`config.mk`:
```
export PLATFORM = ihp-sg13g2
export DESIGN_NAME = draw_projectile_flat
export DESIGN_NICKNAME = d
export VERILOG_FILES = /design/src/rtl/draw_projectile_if.sv /design/src/rtl/draw_projectile.sv /design/src/flat_wrapper.sv
export SDC_FILE = /design/constraint.sdc
export NUM_CORES = 1
export LEC_CHECK = 0
export ABC_AREA = 0
export BUFFER_PORTS_ARGS = -buffer_cell sg13g2_buf_4
export CORE_UTILIZATION = 45
export DETAILED_ROUTE_END_ITERATION = 6
export GPL_TIMING_DRIVEN = 1
export PLACE_DENSITY = 0.75
export RECOVER_POWER = 100
export SYNTH_ARGS = -nofsm -noshare
export SYNTH_HDL_FRONTEND = slang
export SYNTH_SLANG_ARGS = --single-unit
```
`constraint.sdc`:
```
create_clock -name clk60MHz -period 2.1 [get_ports clk60MHz]
set_input_delay 0.21 -clock clk60MHz [delete_from_list [all_inputs] [get_ports clk60MHz]]
set_output_delay 0.21 -clock clk60MHz [all_outputs]
set_load 0.03 [all_outputs]
```
`src/rtl/draw_projectile_if.sv`:
```
// rtl/draw_projectile_if.sv - VGA timing and pixel bundle passed between draw stages
interface vga_if;
  logic [10:0] vcount;
  logic        vsync;
  logic        vblnk;
  logic [10:0] hcount;
  logic        hsync;
  logic        hblnk;
  logic [11:0] rgb;

  modport in  (input  vcount, vsync, vblnk, hcount, hsync, hblnk, rgb);
  modport out (output vcount, vsync, vblnk, hcount, hsync, hblnk, rgb);
endinterface

```
`src/rtl/draw_projectile.sv`:
```
// rtl/draw_projectile.sv - ballistic projectile overlay stage, one-cycle VGA passthrough
// Optional DRAW_PROJECTILE_OUTLINE_EN: draws a black 1-pixel ring around the projectile.
module draw_projectile #(
  parameter int          START_X     = 100,
  parameter int          START_Y     = 400,
  parameter int          SIZE        = 8,
  parameter int          VY0         = 12,
  parameter int          GRAVITY     = 1,
  parameter int          GROUND_Y    = 560,
  parameter int          LAND_FRAMES = 30,
  parameter logic [11:0] COLOR       = 12'hF80
) (
  input  logic       clk60MHz,
  input  logic       rst,
  input  logic       throw,
  input  logic [6:0] power,
  output logic       busy,
  output logic       hit,
  vga_if.in          in,
  vga_if.out         out
);
  typedef enum logic [1:0] {IDLE, FLIGHT, LANDED} state_t;
  localparam int                 CW       = $clog2(LAND_FRAMES) + 1;
  localparam logic signed [11:0] GROUND_S = 12'(GROUND_Y);
  localparam logic signed [12:0] SIZE_S   = 13'(SIZE);

  state_t                r_state, w_state_nxt;
  logic [10:0]           r_x;
  logic signed [11:0]    r_y;
  logic [6:0]            r_vx;
  logic signed [7:0]     r_vy;
  logic [CW-1:0]         r_frame_cnt;
  logic                  r_vblnk_d;
  logic                  w_tick, w_offscreen, w_landing, w_land_done;
  logic                  w_busy_nxt, w_hit_nxt;
  logic [11:0]           w_x_n;
  logic signed [11:0]    w_y_n;
  logic signed [12:0]    w_hc, w_vc, w_x0, w_y0, w_x1, w_y1;
  logic                  w_in_box;
  logic [11:0]           w_rgb_nxt;

  // Frame tick on the rising edge of vblnk, so positions only move during blanking
  assign w_tick      = in.vblnk & ~r_vblnk_d;
  assign w_x_n       = {1'b0, r_x} + {5'd0, r_vx};
  assign w_y_n       = r_y + {{4{r_vy[7]}}, r_vy};
  assign w_offscreen = (w_x_n > 12'd1023);
  assign w_landing   = (w_y_n >= GROUND_S);
  assign w_land_done = (r_frame_cnt == CW'(LAND_FRAMES - 1));

  always_ff @(posedge clk60MHz or posedge rst) begin
    if (rst) begin
      r_state   <= IDLE;
      busy      <= 1'b0;
      hit       <= 1'b0;
      r_vblnk_d <= 1'b0;
    end else begin
      r_state   <= w_state_nxt;
      busy      <= w_busy_nxt;
      hit       <= w_hit_nxt;
      r_vblnk_d <= in.vblnk;
    end
  end

  always_comb begin
    w_state_nxt = r_state;
    case (r_state)
      IDLE:    if (throw) w_state_nxt = FLIGHT;
      FLIGHT:  if (w_tick) begin
                 if (w_offscreen)    w_state_nxt = IDLE;
                 else if (w_landing) w_state_nxt = LANDED;
               end
      LANDED:  if (w_tick && w_land_done) w_state_nxt = IDLE;
      default: w_state_nxt = IDLE;
    endcase
  end

  always_comb begin
    w_busy_nxt = (w_state_nxt != IDLE);
    w_hit_nxt  = (r_state == FLIGHT) && w_tick && !w_offscreen && w_landing;
  end

  always_ff @(posedge clk60MHz or posedge rst) begin
    if (rst) begin
      r_x         <= '0;
      r_y         <= '0;
      r_vx        <= '0;
      r_vy        <= '0;
      r_frame_cnt <= '0;
    end else begin
      case (r_state)
        IDLE: if (throw) begin
          r_x         <= 11'(START_X);
          r_y         <= 12'(START_Y);
          r_vx        <= power;
          r_vy        <= 8'(-VY0);
          r_frame_cnt <= '0;
        end
        FLIGHT: if (w_tick) begin
          r_vy <= r_vy + 8'(GRAVITY);
          if (!w_offscreen) begin
            r_x <= w_x_n[10:0];
            r_y <= w_landing ? GROUND_S : w_y_n;
          end
        end
        LANDED: if (w_tick && !w_land_done) r_frame_cnt <= r_frame_cnt + CW'(1);
        default: ;
      endcase
    end
  end

  assign w_hc     = $signed({2'b00, in.hcount});
  assign w_vc     = $signed({2'b00, in.vcount});
  assign w_x0     = $signed({2'b00, r_x});
  assign w_y0     = {r_y[11], r_y};
  assign w_x1     = w_x0 + SIZE_S - 13'sd1;
  assign w_y1     = w_y0 + SIZE_S - 13'sd1;
  assign w_in_box = (r_state != IDLE) && !in.vblnk && !in.hblnk &&
                    (w_hc >= w_x0) && (w_hc <= w_x1) &&
                    (w_vc >= w_y0) && (w_vc <= w_y1);

`ifdef DRAW_PROJECTILE_OUTLINE_EN
  logic w_ring;
  assign w_ring    = (w_hc == w_x0) || (w_hc == w_x1) || (w_vc == w_y0) || (w_vc == w_y1);
  assign w_rgb_nxt = !w_in_box ? in.rgb : (w_ring ? 12'h000 : COLOR);
`else
  assign w_rgb_nxt = w_in_box ? COLOR : in.rgb;
`endif

  always_ff @(posedge clk60MHz or posedge rst) begin
    if (rst) begin
      out.vcount <= '0;
      out.vsync  <= 1'b0;
      out.vblnk  <= 1'b0;
      out.hcount <= '0;
      out.hsync  <= 1'b0;
      out.hblnk  <= 1'b0;
      out.rgb    <= '0;
    end else begin
      out.vcount <= in.vcount;
      out.vsync  <= in.vsync;
      out.vblnk  <= in.vblnk;
      out.hcount <= in.hcount;
      out.hsync  <= in.hsync;
      out.hblnk  <= in.hblnk;
      out.rgb    <= w_rgb_nxt;
    end
  end
endmodule
```
`src/flat_wrapper.sv`:
```
// flat-port wrapper written by rule: the top's interface ports become plain ports
module draw_projectile_flat 
#(
  parameter int          START_X     = 100,
  parameter int          START_Y     = 400,
  parameter int          SIZE        = 8,
  parameter int          VY0         = 12,
  parameter int          GRAVITY     = 1,
  parameter int          GROUND_Y    = 560,
  parameter int          LAND_FRAMES = 30,
  parameter logic [11:0] COLOR       = 12'hF80
)
  (clk60MHz, rst, throw, power, busy, hit, in_vcount, in_vsync, in_vblnk, in_hcount, in_hsync, in_hblnk, in_rgb, out_vcount, out_vsync, out_vblnk, out_hcount, out_hsync, out_hblnk, out_rgb);
  vga_if in_i ();
  vga_if out_i ();
  input  logic clk60MHz;
  input  logic rst;
  input  logic throw;
  input  logic [6:0] power;
  output logic busy;
  output logic hit;
  input wire logic [$bits(in_i.vcount)-1:0] in_vcount;
  input wire logic [$bits(in_i.vsync)-1:0] in_vsync;
  input wire logic [$bits(in_i.vblnk)-1:0] in_vblnk;
  input wire logic [$bits(in_i.hcount)-1:0] in_hcount;
  input wire logic [$bits(in_i.hsync)-1:0] in_hsync;
  input wire logic [$bits(in_i.hblnk)-1:0] in_hblnk;
  input wire logic [$bits(in_i.rgb)-1:0] in_rgb;
  output wire logic [$bits(out_i.vcount)-1:0] out_vcount;
  output wire logic [$bits(out_i.vsync)-1:0] out_vsync;
  output wire logic [$bits(out_i.vblnk)-1:0] out_vblnk;
  output wire logic [$bits(out_i.hcount)-1:0] out_hcount;
  output wire logic [$bits(out_i.hsync)-1:0] out_hsync;
  output wire logic [$bits(out_i.hblnk)-1:0] out_hblnk;
  output wire logic [$bits(out_i.rgb)-1:0] out_rgb;
  assign in_i.vcount = in_vcount;
  assign in_i.vsync = in_vsync;
  assign in_i.vblnk = in_vblnk;
  assign in_i.hcount = in_hcount;
  assign in_i.hsync = in_hsync;
  assign in_i.hblnk = in_hblnk;
  assign in_i.rgb = in_rgb;
  assign out_vcount = out_i.vcount;
  assign out_vsync = out_i.vsync;
  assign out_vblnk = out_i.vblnk;
  assign out_hcount = out_i.hcount;
  assign out_hsync = out_i.hsync;
  assign out_hblnk = out_i.hblnk;
  assign out_rgb = out_i.rgb;
  draw_projectile #(.START_X(START_X), .START_Y(START_Y), .SIZE(SIZE), .VY0(VY0), .GRAVITY(GRAVITY), .GROUND_Y(GROUND_Y), .LAND_FRAMES(LAND_FRAMES), .COLOR(COLOR)) u_core (.clk60MHz(clk60MHz), .rst(rst), .throw(throw), .power(power), .busy(busy), .hit(hit), .in(in_i), .out(out_i));
endmodule
```
==> results of run 1 <==
registers in the layout, summed over array words and instances (netlist names), 2 cells and up:
name	count
u_core.r_vy	8
u_core.r_x	11
u_core.r_frame_cnt	6
u_core.r_vx	7
u_core.out.hcount	11
u_core.r_y	12
u_core.out.vcount	11
u_core.out.rgb	12
u_core.r_state	2
final cells by class:
type / count / area (um^2) / area share
repair buffers: 174 / 1640 / 0.136
clock inverters: 10 / 54.4 / 0.00451
inverters: 48 / 261 / 0.0217
flip-flops and latches: 86 / 4220 / 0.350
clock buffers: 17 / 749 / 0.0621
multi-input cells: 504 / 5150 / 0.426
metrics by stage:
step | hold WS [ns] | cell area, um^2
after floorplan | 0.242 | 10300
after global placement | 0.294 | 11300
after detailed placement | 0.301 | 11300
after CTS | 0.000464 | 12300
after global routing | 0.0349 | 12100
final | 0.0396 | 12100
power breakdown:
part / internal, W / total (W) / switching, W
Sequential: 0.00265 / 0.00291 / 0.000264
Combinational: 0.000883 / 0.00208 / 0.00120
Clock: 0.00115 / 0.00168 / 0.000530
Total: 0.00468 / 0.00668 / 0.00199
logic make-up after synthesis:
logic type	after synthesis	synth area share
AND/OR/NAND/NOR	268	0.234
AO/OA/AOI/OAI	196	0.200
buffers and inverters	103	0.0958
flip-flops	86	0.409
XOR/XNOR	29	0.0408
multiplexers	11	0.0199
per-layer routing:
layer / up-vias / global-route usage / part of all wire
Metal1: 2749 / - / -
Metal4: 2 / 0.00348 / 0.050
Metal5: - / 0 / 0.00093
Metal2: 2418 / 0.203 / 0.54
Metal3: 203 / 0.114 / 0.41
cell usage in the layout (no fill, tap or decap), drive strengths merged:
cell         count
or3             12
xnor2           14
dfrbpq          86
nand3b           6
a22oi           18
inv             58
dlygate4sd2      3
dlygate4sd3     20
nand2           55
nand3           12
nand2b          17
or4              2
nor3            16
a21o            28
nor2            77
nand4            5
mux2            11
and2            15
and4             7
o21ai           76
a21oi           50
a221oi          24
buf            168
or2             12
xor2            15
nor4             6
nor2b           12
and3            14
cells in the mapped netlist, drive strengths merged:
| cell type | count |
|---|---|
| and2 | 15 |
| nor4 | 6 |
| buf | 55 |
| nor3 | 16 |
| a21oi | 50 |
| inv | 48 |
| a21o | 28 |
| or3 | 12 |
| or4 | 2 |
| nand4 | 5 |
| nor2 | 77 |
| xor2 | 15 |
| and4 | 7 |
| nand2 | 55 |
| and3 | 14 |
| a221oi | 24 |
| a22oi | 18 |
| or2 | 12 |
| nand2b | 17 |
| nand3 | 12 |
| nor2b | 12 |
| mux2 | 11 |
| nand3b | 6 |
| dfrbpq | 86 |
| o21ai | 76 |
| xnor2 | 14 |
timing repair:
item	CTS	global route
gates cloned	0	0
endpoints found under the hold margin	16	4
resized for setup	1	12
pin swaps	0	9
endpoints found under the setup margin	1	26
hold buffers	16	4
setup buffers	0	10
worst max path at each step:
| stage | startpoint | endpoint | slack [ns] | cells past startpoint |
|---|---|---|---|---|
| after detailed placement | u_core.r_y[2] | u_core.out.rgb[7] | -0.006 | 11 |
| after global placement | u_core.r_y[2] | u_core.out.rgb[7] | 0.06 | 11 |
| after floorplan | rst | u_core.busy | 0.19 | 1 |
| final | u_core.r_y[0] | u_core.r_y[6] | 0.1 | 12 |
| after CTS | u_core.r_y[0] | u_core.r_y[6] | 0.008 | 10 |
| after global routing | u_core.r_vy[2] | u_core.r_y[6] | -0.06 | 12 |
==> impl_metrics.yaml, run 1 <==
worst_hold_path:
  holdCritStartpoint: "in_vcount[5]"
  min_path_type: "input pin to register"
  worst_hold_path.endpoint: "u_core.out.vcount[5]"
  min_delay_path_depth: 1
job:
  number_of_max_capacitance_violations_reported: 0
clock_network:
  tritoncts_num_sinks: 86
  clk_latency_ns: 0.30
  cts.root.buffer_cell: "sg13g2_buf_8"
  clock_pin_slew_on_the_worst_setup_and_hold_paths_ns: 0.03
  h-tree-depth: 4
  cts_inserted_buffers: 17
  cts-root-to-sink-buffers: 2
  tritoncts: "done"
route:
  drtPass1Iterations: 5
  vias_cell: 6.40
  totalWireLength_mm: 20.4
  wire_per_inst_um: 24.3
  route.antenna.remaining_nets: 0
  metal2_length_mm: 11.0
  vias: 5372
  routed-wl-metal3_mm: 8.36
  drc: 0
  drt_first_iter_violations: 345
  dr_wl_metal4_mm: 1.02
status:
  status: "complete, but fails checks"
  violations: "fanout limit"
setup_path:
  startpoint_type: "register"
  crit_path_top_delay_cell: "sg13g2_o21ai_1"
  cp.required_ns: 2.28
  cpLargestDelayFamily: "compound AO/OA/AOI/OAI gates"
  cp_slowest_stage_delay_ns: 0.24
  regToRegEndpoint: "u_core.r_y[6]"
  worst-r2r-setup-slack_ns: 0.1
  crit_fanout: 7
  reg2reg_from: "u_core.r_y[0]"
  timing.critical_path.buf_inv: 2
  worstSetupPathType: "register to register"
  path_cells: "nand3_1 -> a221oi_1 -> o21ai_1 -> buf_1 -> buf_1 -> or2_1 -> a221oi_1 -> mux2_2 -> a221oi_1 -> o21ai_1 -> o21ai_1 -> a21o_1"
  endpoint_kind: "register"
  register_to_register_path_depth: 12
  cp.arrival_ns: 2.18
logic_synthesis:
  syn-cell-area_mm2: 0.0103
  synth-seq-cells: 86
  area_share_of_the_largest_cell_type_after_synthesis: 0.409
  synth_nets: 741
  yosys_warnings: 1
  synth.yosys.seq_area_share: 0.409
  synth_top_cell_by_area: "sg13g2_dfrbpq_1"
  yosysUniqueCellTypes: 39
  synthTopCellsByArea: "sg13g2_dfrbpq_1, sg13g2_o21ai_1, sg13g2_nor2_1, sg13g2_a21oi_1, sg13g2_nand2_1"
  syn_avg_cell_area_um2: 14.9
  post_synth_inst_count: 693
floorplanning:
  core_area_mm2: 0.0222
  ios: 88
  initial_utilization: 0.464
  dieHeight_um: 186
  die_width_um: 186
  total_number_of_tap_cells: 0
  die_outline_area_mm2: 0.0347
  placement_rows: 39
sta:
  finalSetupTns_ns: 0
  timing.final.setup_violations: 0
  fanout_violations: 1
  setup_ws_ns: 0.0991
  report.final.hold_viol_count: 0
  finalMaxSlewViolations: 0
  timing.max_slew.rel_slack: 0.844
  min_period_over_period: 0.953
  tightest_slew_ns: 0.391
  period_minus_slack_ns: 2.00
  clock.fmax_mhz: 500
  clock_skew_ns: 0.00808
global_routing:
  number_of_global_route_vias_before_repair: 5123
  grt_start_max_net_pins: 17
  wire_length_of_the_first_global_routing_pass_mm: 31.6
  grt_usage: 0.0776
  antenna_found_initial: 0
  grt.overflow.total: 0
placed_design:
  detailedPlace.worstSlack_ns: -0.00637
  gp_congestion: 0.472
  dp_cells: 782
  port_buffers: 87
  dp_hpwl_mm: 15.8
power_and_ir_drop:
  power.static_leakage_nw: 710
  max-vdd-ir-drop_v: 0.0123
  p_total_w: 0.00668
  power.density_cell_area_mw_per_mm2: 553
finish:
  finish.cell_count_without_fillers: 839
  fillerInstances: 1241
  diodes: 0
  area_growth_syn_to_layout_pct: 17.1
  drive_above_1_share: 0.0894
  nNetsFinal: 879
  fin_util: 0.543
(Power assumes the default switching activity.)
==> run 2: changes to the inputs <==
--- a/config.mk
+++ b/config.mk
@@ -7,10 +7,13 @@
 export LEC_CHECK = 0
 export ABC_AREA = 0
 export BUFFER_PORTS_ARGS = -buffer_cell sg13g2_buf_4
-export CORE_UTILIZATION = 45
+export CELL_PAD_IN_SITES_DETAIL_PLACEMENT = 1
+export CELL_PAD_IN_SITES_GLOBAL_PLACEMENT = 2
+export CORE_UTILIZATION = 38
+export CTS_CLUSTER_SIZE = 4
 export DETAILED_ROUTE_END_ITERATION = 6
 export GPL_TIMING_DRIVEN = 1
-export PLACE_DENSITY = 0.75
+export PLACE_DENSITY = 0.92
 export RECOVER_POWER = 100
 export SYNTH_ARGS = -nofsm -noshare
 export SYNTH_HDL_FRONTEND = slang
==> constraint.sdc (replaced) <==
create_clock -name clk60MHz -period 1.97 [get_ports clk60MHz]
set_input_delay 0.197 -clock clk60MHz [delete_from_list [all_inputs] [get_ports clk60MHz]]
set_output_delay 0.197 -clock clk60MHz [all_outputs]
set_load 0.03 [all_outputs]
==> run 2 against run 1 <==
Against the previous run: the run still ends with fanout limit unresolved; clock power rose by 7%; cell area rose by 2.9%; clock-buffer cell count did not move; hold slack improved by 0.049 ns; worst setup slack got worse by 0.036 ns; largest cell class unchanged; highest routed layer is now Metal4.
==> impl_metrics.yaml, run 2 (synthesis gave the netlist of run 1 again) <==
status:
  status: "complete, but fails checks"
  violations: "fanout limit"
finish:
  reg_top3: "u_core.out.rgb (12), u_core.r_y (12)"
  finish.cell_count_without_fillers: 873
  multi_input_comb_area_mm2: 0.00514
  area_growth_syn_to_layout_pct: 20.5
  commonest_non_fill_non_tap_cell_in_the_layout: "sg13g2_buf_1"
  layout_common_cells: "sg13g2_buf_1, sg13g2_dfrbpq_1, sg13g2_o21ai_1"
  nNetsFinal: 913
  layout.area.seq_mm2: 0.00422
  design_area_mm2: 0.0124
  diodes: 0
  fillerInstances: 1918
  drive_above_1_share: 0.0974
route:
  vias: 5493
  drtPass1Iterations: 5
  drc: 0
  route.antenna.remaining_nets: 0
  vias_cell: 6.29
  wire_per_inst_um: 27.2
  drt_first_iter_violations: 308
  totalWireLength_mm: 23.7
floorplanning:
  dieHeight_um: 200
  ios: 88
  placement_rows: 43
  initial_utilization: 0.386
  core_area_mm2: 0.0267
  total_number_of_tap_cells: 0
  die_width_um: 200
  die_outline_area_mm2: 0.0399
power_and_ir_drop:
  max-vdd-ir-drop_v: 0.0138
  power.share.combinational: 0.344
  switching_share: 0.305
  pwr-share-clk: 0.243
  power.density_cell_area_mw_per_mm2: 598
  total_switching_power_w: 0.00227
  power.static_leakage_nw: 878
  p_int_w: 0.00516
  share_seq_of_total_power: 0.413
clock_network:
  clk_latency_ns: 0.30
  tritoncts: "done"
  cts_inserted_buffers: 17
  h-tree-depth: 4
  tritoncts_num_sinks: 86
  cts.root.buffer_cell: "sg13g2_buf_8"
  cts-root-to-sink-buffers: 2
  clock_pin_slew_on_the_worst_setup_and_hold_paths_ns: 0.03
setup_path:
  cp.arrival_ns: 2.08
  crit_fanout: 5
  register_to_register_path_depth: 13
  endpoint_kind: "register"
  startpoint_type: "register"
  worstSetupPathType: "register to register"
  cp.required_ns: 2.14
global_routing:
  number_of_global_route_vias_before_repair: 5468
  wire_length_of_the_first_global_routing_pass_mm: 36.5
  grt_start_max_net_pins: 17
  grt_usage: 0.0782
  antenna_found_initial: 0
  grt.overflow.total: 0
sta:
  period_minus_slack_ns: 1.91
  timing.final.setup_violations: 0
  timing.max_slew.rel_slack: 0.897
  tightest_slew_ns: 0.258
  finalMaxSlewViolations: 0
  report.final.hold_viol_count: 0
  clock_skew_ns: 0.00820
  min_period_over_period: 0.968
  clock.fmax_mhz: 524
  fanout_violations: 1
  grt_setup_unrepaired: "true"
  finalSetupTns_ns: 0
  worst_hold_slack_ns: 0.0886
placed_design:
  gp_congestion: 0.460
  placedInstanceArea_mm2: 0.0114
  dp_cells: 805
  dp_hpwl_mm: 18.6
  port_buffers: 87
worst_hold_path:
  min_path_type: "input pin to register"
  min_delay_path_depth: 2
job:
  number_of_max_capacitance_violations_reported: 0
run 2: cell types whose count changed in the layout (fill, tap and decap cells not counted), sizes merged:
cell | before | now
dlygate4sd3 | 20 | 26
dlygate4sd2 | 3 | 4
buf | 168 | 195
run 2: layout make-up:
| cell class | count | area share |
|---|---|---|
| Clock buffer | 17 | 0.0603 |
| Clock inverter | 10 | 0.00438 |
| Inverter | 48 | 0.0210 |
| Multi-Input combinational cell | 504 | 0.414 |
| Sequential cell | 86 | 0.340 |
| Timing Repair Buffer | 208 | 0.160 |
run 2: final timing paths:
check	from	end	slack (ns)
max in group asynchronous	rst	u_core.r_x[3]	1.04
min in group asynchronous	rst	u_core.out.rgb[6]	0.38
worst min register to register	u_core.r_x[9]	u_core.r_x[9]	0.31
worst min-delay path	power[5]	u_core.r_vx[5]	0.09
worst max-delay path	u_core.r_y[0]	u_core.r_y[5]	0.06
worst max register to register	u_core.r_y[0]	u_core.r_y[5]	0.06
run 2: power groups by stage:
stage | Clock, W | Sequential, W | Combinational [W]
2_1_floorplan | 0 | 0.00302 | 0.00192
3_3_place_gp | 0 | 0.00306 | 0.00225
3_5_place_dp | 0 | 0.00309 | 0.00238
4_1_cts | 0.00184 | 0.00307 | 0.00244
5_1_grt | 0.00190 | 0.00311 | 0.00282
6_report | 0.00180 | 0.00307 | 0.00255
run 2: per-layer routing:
| layer | GRT usage | wire length, um | part of all wire | vias up |
|---|---|---|---|---|
| Metal1 | - | - | - | 2815 |
| Metal2 | 0.215 | 13400 | 0.56 | 2512 |
| Metal3 | 0.105 | 9190 | 0.39 | 166 |
| Metal4 | 0.00501 | 1150 | 0.049 | 0 |
| Metal5 | 0 | 0 | 0 | - |
run 2: critical path, stage by stage (launching register included):
cell and delay, ns:
sg13g2_dfrbpq_2 0.21, sg13g2_nand3_1 0.12, sg13g2_a21o_1 0.15, sg13g2_a221oi_1 0.22, sg13g2_nand3b_1 0.13, sg13g2_buf_1 0.11, sg13g2_and4_1 0.17, sg13g2_nor3_2 0.04
sg13g2_a221oi_1 0.16, sg13g2_buf_1 0.12, sg13g2_nor2_2 0.06, sg13g2_buf_8 0.10, sg13g2_o21ai_1 0.12, sg13g2_o21ai_1 0.07
run 2: what timing repair did:
item / CTS / global route
gates cloned: 0 / 0
endpoints found under the setup margin: 3 / 30
hold endpoints to repair: 26 / 0
gates resized for setup: 1 / 25
hold buffers: 26 / 0
pin swaps: 2 / 19
setup buffers: 2 / 13
run 2: stage by stage:
| stage | util | setup WS [ns] | total power (W) |
|---|---|---|---|
| 6_report | 0.465 | 0.0627 | 0.00743 |
| 5_1_grt | 0.465 | -0.0955 | 0.00784 |
| 4_1_cts | 0.475 | 0.00118 | 0.00735 |
| 3_5_place_dp | 0.429 | -0.0282 | 0.00547 |
| 3_3_place_gp | 0.429 | 0.0796 | 0.00531 |
| 2_1_floorplan | - | 0.0633 | 0.00495 |
==> run 3: changes to the inputs <==
--- a/config.mk
+++ b/config.mk
@@ -6,7 +6,7 @@
 export NUM_CORES = 1
 export LEC_CHECK = 0
 export ABC_AREA = 0
-export BUFFER_PORTS_ARGS = -buffer_cell sg13g2_buf_4
+export BUFFER_PORTS_ARGS = -buffer_cell sg13g2_buf_2
 export CELL_PAD_IN_SITES_DETAIL_PLACEMENT = 1
 export CELL_PAD_IN_SITES_GLOBAL_PLACEMENT = 2
 export CORE_UTILIZATION = 38
==> run 3 against run 2 <==
Against the previous run: wire length is essentially flat; clock power is essentially flat; global-route usage is essentially flat; the run ends with fanout limit, setup timing unresolved; sequential power is essentially flat; cell area shrank 1.4%; via count grew 0.29%; highest routed layer unchanged; first-iteration DRC count grew 7.8%; worst setup slack lost 0.15 ns.
==> impl_metrics.yaml, run 3 (synthesis gave the netlist of run 1 again) <==
clock_network:
  cts.root.buffer_cell: "sg13g2_buf_8"
  clock_pin_slew_on_the_worst_setup_and_hold_paths_ns: 0.03
  tritoncts_num_sinks: 86
  clk_latency_ns: 0.30
  tritoncts: "done"
  cts_inserted_buffers: 17
  cts-root-to-sink-buffers: 2
  h-tree-depth: 4
setup_path:
  register_to_register_path_depth: 14
  cpLargestDelayFamily: "compound AO/OA/AOI/OAI gates"
  endpoint_kind: "register"
  path_cells: "nand3_1 -> a221oi_1 -> o21ai_1 -> buf_4 -> a21oi_2 -> buf_2 -> and4_1 -> nor3_1 -> a221oi_1 -> buf_2 -> o21ai_1 -> buf_2 -> nor3_1 -> a21o_1"
  cp.required_ns: 2.15
  worst_path_most_repeated_cell: "sg13g2_buf_2"
  reg2reg_from: "u_core.r_y[0]"
  timing.critical_path.buf_inv: 4
  crit_path_top_delay_cell: "sg13g2_a221oi_1"
  cp_slowest_stage_delay_ns: 0.23
  cp.arrival_ns: 2.24
  worst-r2r-setup-slack_ns: -0.08
  startpoint_type: "register"
  crit_fanout: 6
  worstSetupPathType: "register to register"
  regToRegEndpoint: "u_core.r_y[6]"
sta:
  clock.fmax_mhz: 487
  grt_setup_unrepaired: "true"
  tightest_slew_ns: 0.286
  finalSetupTns_ns: -0.325
  min_period_over_period: 1.04
  report.final.hold_viol_count: 0
  clock_skew_ns: 0.00735
  setup_ws_ns: -0.0824
  finalMaxSlewViolations: 0
  fanout_violations: 1
  timing.max_slew.rel_slack: 0.886
  timing.final.setup_violations: 9
  period_minus_slack_ns: 2.05
power_and_ir_drop:
  p_int_w: 0.00513
  max-vdd-ir-drop_v: 0.0117
  power.static_leakage_nw: 881
  total_switching_power_w: 0.00230
  share_seq_of_total_power: 0.414
  p_total_w: 0.00743
  switching_share: 0.309
  power.density_cell_area_mw_per_mm2: 606
  power.share.combinational: 0.343
  pwr-share-clk: 0.244
placed_design:
  dp_hpwl_mm: 18.3
  port_buffers: 87
  gp_congestion: 0.467
  placedInstanceArea_mm2: 0.0110
finish:
  layout_common_cells: "sg13g2_buf_1, sg13g2_dfrbpq_1, sg13g2_o21ai_1"
  fillerInstances: 1928
  reg_top3: "u_core.out.rgb (12), u_core.r_y (12)"
  diodes: 0
  nNetsFinal: 913
  area_growth_syn_to_layout_pct: 18.9
  design_area_mm2: 0.0123
  fin_util: 0.459
  drive_above_1_share: 0.101
  commonest_non_fill_non_tap_cell_in_the_layout: "sg13g2_buf_1"
status:
  violations: "fanout limit, setup timing"
  status: "complete, but fails checks"
floorplanning:
  dieHeight_um: 200
  total_number_of_tap_cells: 0
  die_outline_area_mm2: 0.0399
  core_area_mm2: 0.0267
  placement_rows: 43
  ios: 88
  die_width_um: 200
  initial_utilization: 0.386
worst_hold_path:
  worst_hold_path.endpoint: "u_core.r_vblnk_d"
  min_delay_path_depth: 1
  min_path_type: "input pin to register"
  holdCritStartpoint: "in_vblnk"
route:
  drt_first_iter_violations: 332
  vias_cell: 6.31
  drc: 0
  wire_per_inst_um: 27.2
  route.antenna.remaining_nets: 0
  drtPass1Iterations: 4
  totalWireLength_mm: 23.7
  vias: 5509
global_routing:
  grt_usage: 0.0787
  antenna_found_initial: 0
  grt.overflow.total: 0
  wire_length_of_the_first_global_routing_pass_mm: 36.8
  grt_start_max_net_pins: 17
  number_of_global_route_vias_before_repair: 5530
job:
  number_of_max_capacitance_violations_reported: 0
-- run 3: changes by cell type in the layout (fill, tap and decap cells not counted), moves of 2 or more --
cell / before / now
sg13g2_a21oi_1: 45 / 42
sg13g2_nand2_2: 1 / 3
sg13g2_dlygate4sd2_1: 4 / 0
sg13g2_nand2_1: 54 / 52
sg13g2_a21oi_2: 5 / 8
sg13g2_buf_2: 8 / 32
sg13g2_buf_4: 23 / 2
sg13g2_dlygate4sd3_1: 26 / 21
sg13g2_buf_1: 145 / 151
sg13g2_dfrbpq_2: 5 / 2
sg13g2_and2_1: 13 / 15
sg13g2_and2_2: 2 / 0
sg13g2_dfrbpq_1: 81 / 84
-- run 3: cell type report --
| cell class | count | area, um^2 | share of cell area |
|---|---|---|---|
| multi-input combinational | 504 | 5160 | 0.421 |
| sequential | 86 | 4220 | 0.344 |
| timing repair buffer | 208 | 1810 | 0.147 |
| clock buffer | 17 | 749 | 0.0612 |
| inverter | 48 | 263 | 0.0215 |
| clock inverter | 10 | 54.4 | 0.00444 |
-- run 3: worst max-delay path by stage --
stage	startpoint	endpoint	slack [ns]	cells after the start
finish	u_core.r_y[0]	u_core.r_y[6]	-0.08	14
CTS	u_core.r_y[1]	u_core.r_state[1]	-0.006	12
detailed placement	u_core.r_y[0]	u_core.r_state[1]	-0.08	11
global route	u_core.r_y[0]	u_core.r_y[6]	-0.16	14
floorplan	u_core.r_y[0]	u_core.r_y[6]	0.06	13
global placement	u_core.r_y[0]	u_core.r_state[1]	0.06	11
-- run 3: metrics by stage --
step / setup slack, ns / std cells / hold WS, ns
2_1_floorplan: 0.0633 / 693 / 0.229
3_3_place_gp: 0.0562 / 804 / 0.290
3_5_place_dp: -0.0782 / 804 / 0.290
4_1_cts: -0.00629 / 854 / 0.00199
5_1_grt: -0.158 / 873 / 0.0268
6_report: -0.0824 / 873 / 0.0375
-- run 3: power by group through the flow --
| stage | combinational, W | clock, W | sequential [W] |
|---|---|---|---|
| after floorplan | 0.00192 | 0 | 0.00302 |
| final | 0.00254 | 0.00181 | 0.00307 |
| after global routing | 0.00282 | 0.00192 | 0.00311 |
| after global placement | 0.00221 | 0 | 0.00305 |
| after CTS | 0.00239 | 0.00185 | 0.00307 |
| after detailed placement | 0.00234 | 0 | 0.00308 |
-- run 3: repair_timing --
item	4_1_cts	5_1_grt
cloned	0	0
setup buffers	7	17
gates resized for setup	2	22
hold buffers	16	5
pin swaps	5	25
hold endpoints to repair	16	5
endpoints found under the setup margin	11	28
-- run 3: layer usage --
layer / track usage / share of wire / routed length [um]
Metal2: 0.220 / 0.58 / 13700
Metal4: 0.00200 / 0.037 / 872
Metal3: 0.106 / 0.39 / 9170
Metal5: 0 / 0 / 0
-- run 3: worst reg2reg max path: stages (launching register included) --
cell and delay, ns:
sg13g2_dfrbpq_2 0.21, sg13g2_nand3_1 0.13, sg13g2_a221oi_1 0.23, sg13g2_o21ai_1 0.12
sg13g2_buf_4 0.11, sg13g2_a21oi_2 0.08, sg13g2_buf_2 0.11, sg13g2_and4_1 0.17
sg13g2_nor3_1 0.06, sg13g2_a221oi_1 0.19, sg13g2_buf_2 0.15, sg13g2_o21ai_1 0.07
sg13g2_buf_2 0.11, sg13g2_nor3_1 0.12, sg13g2_a21o_1 0.09
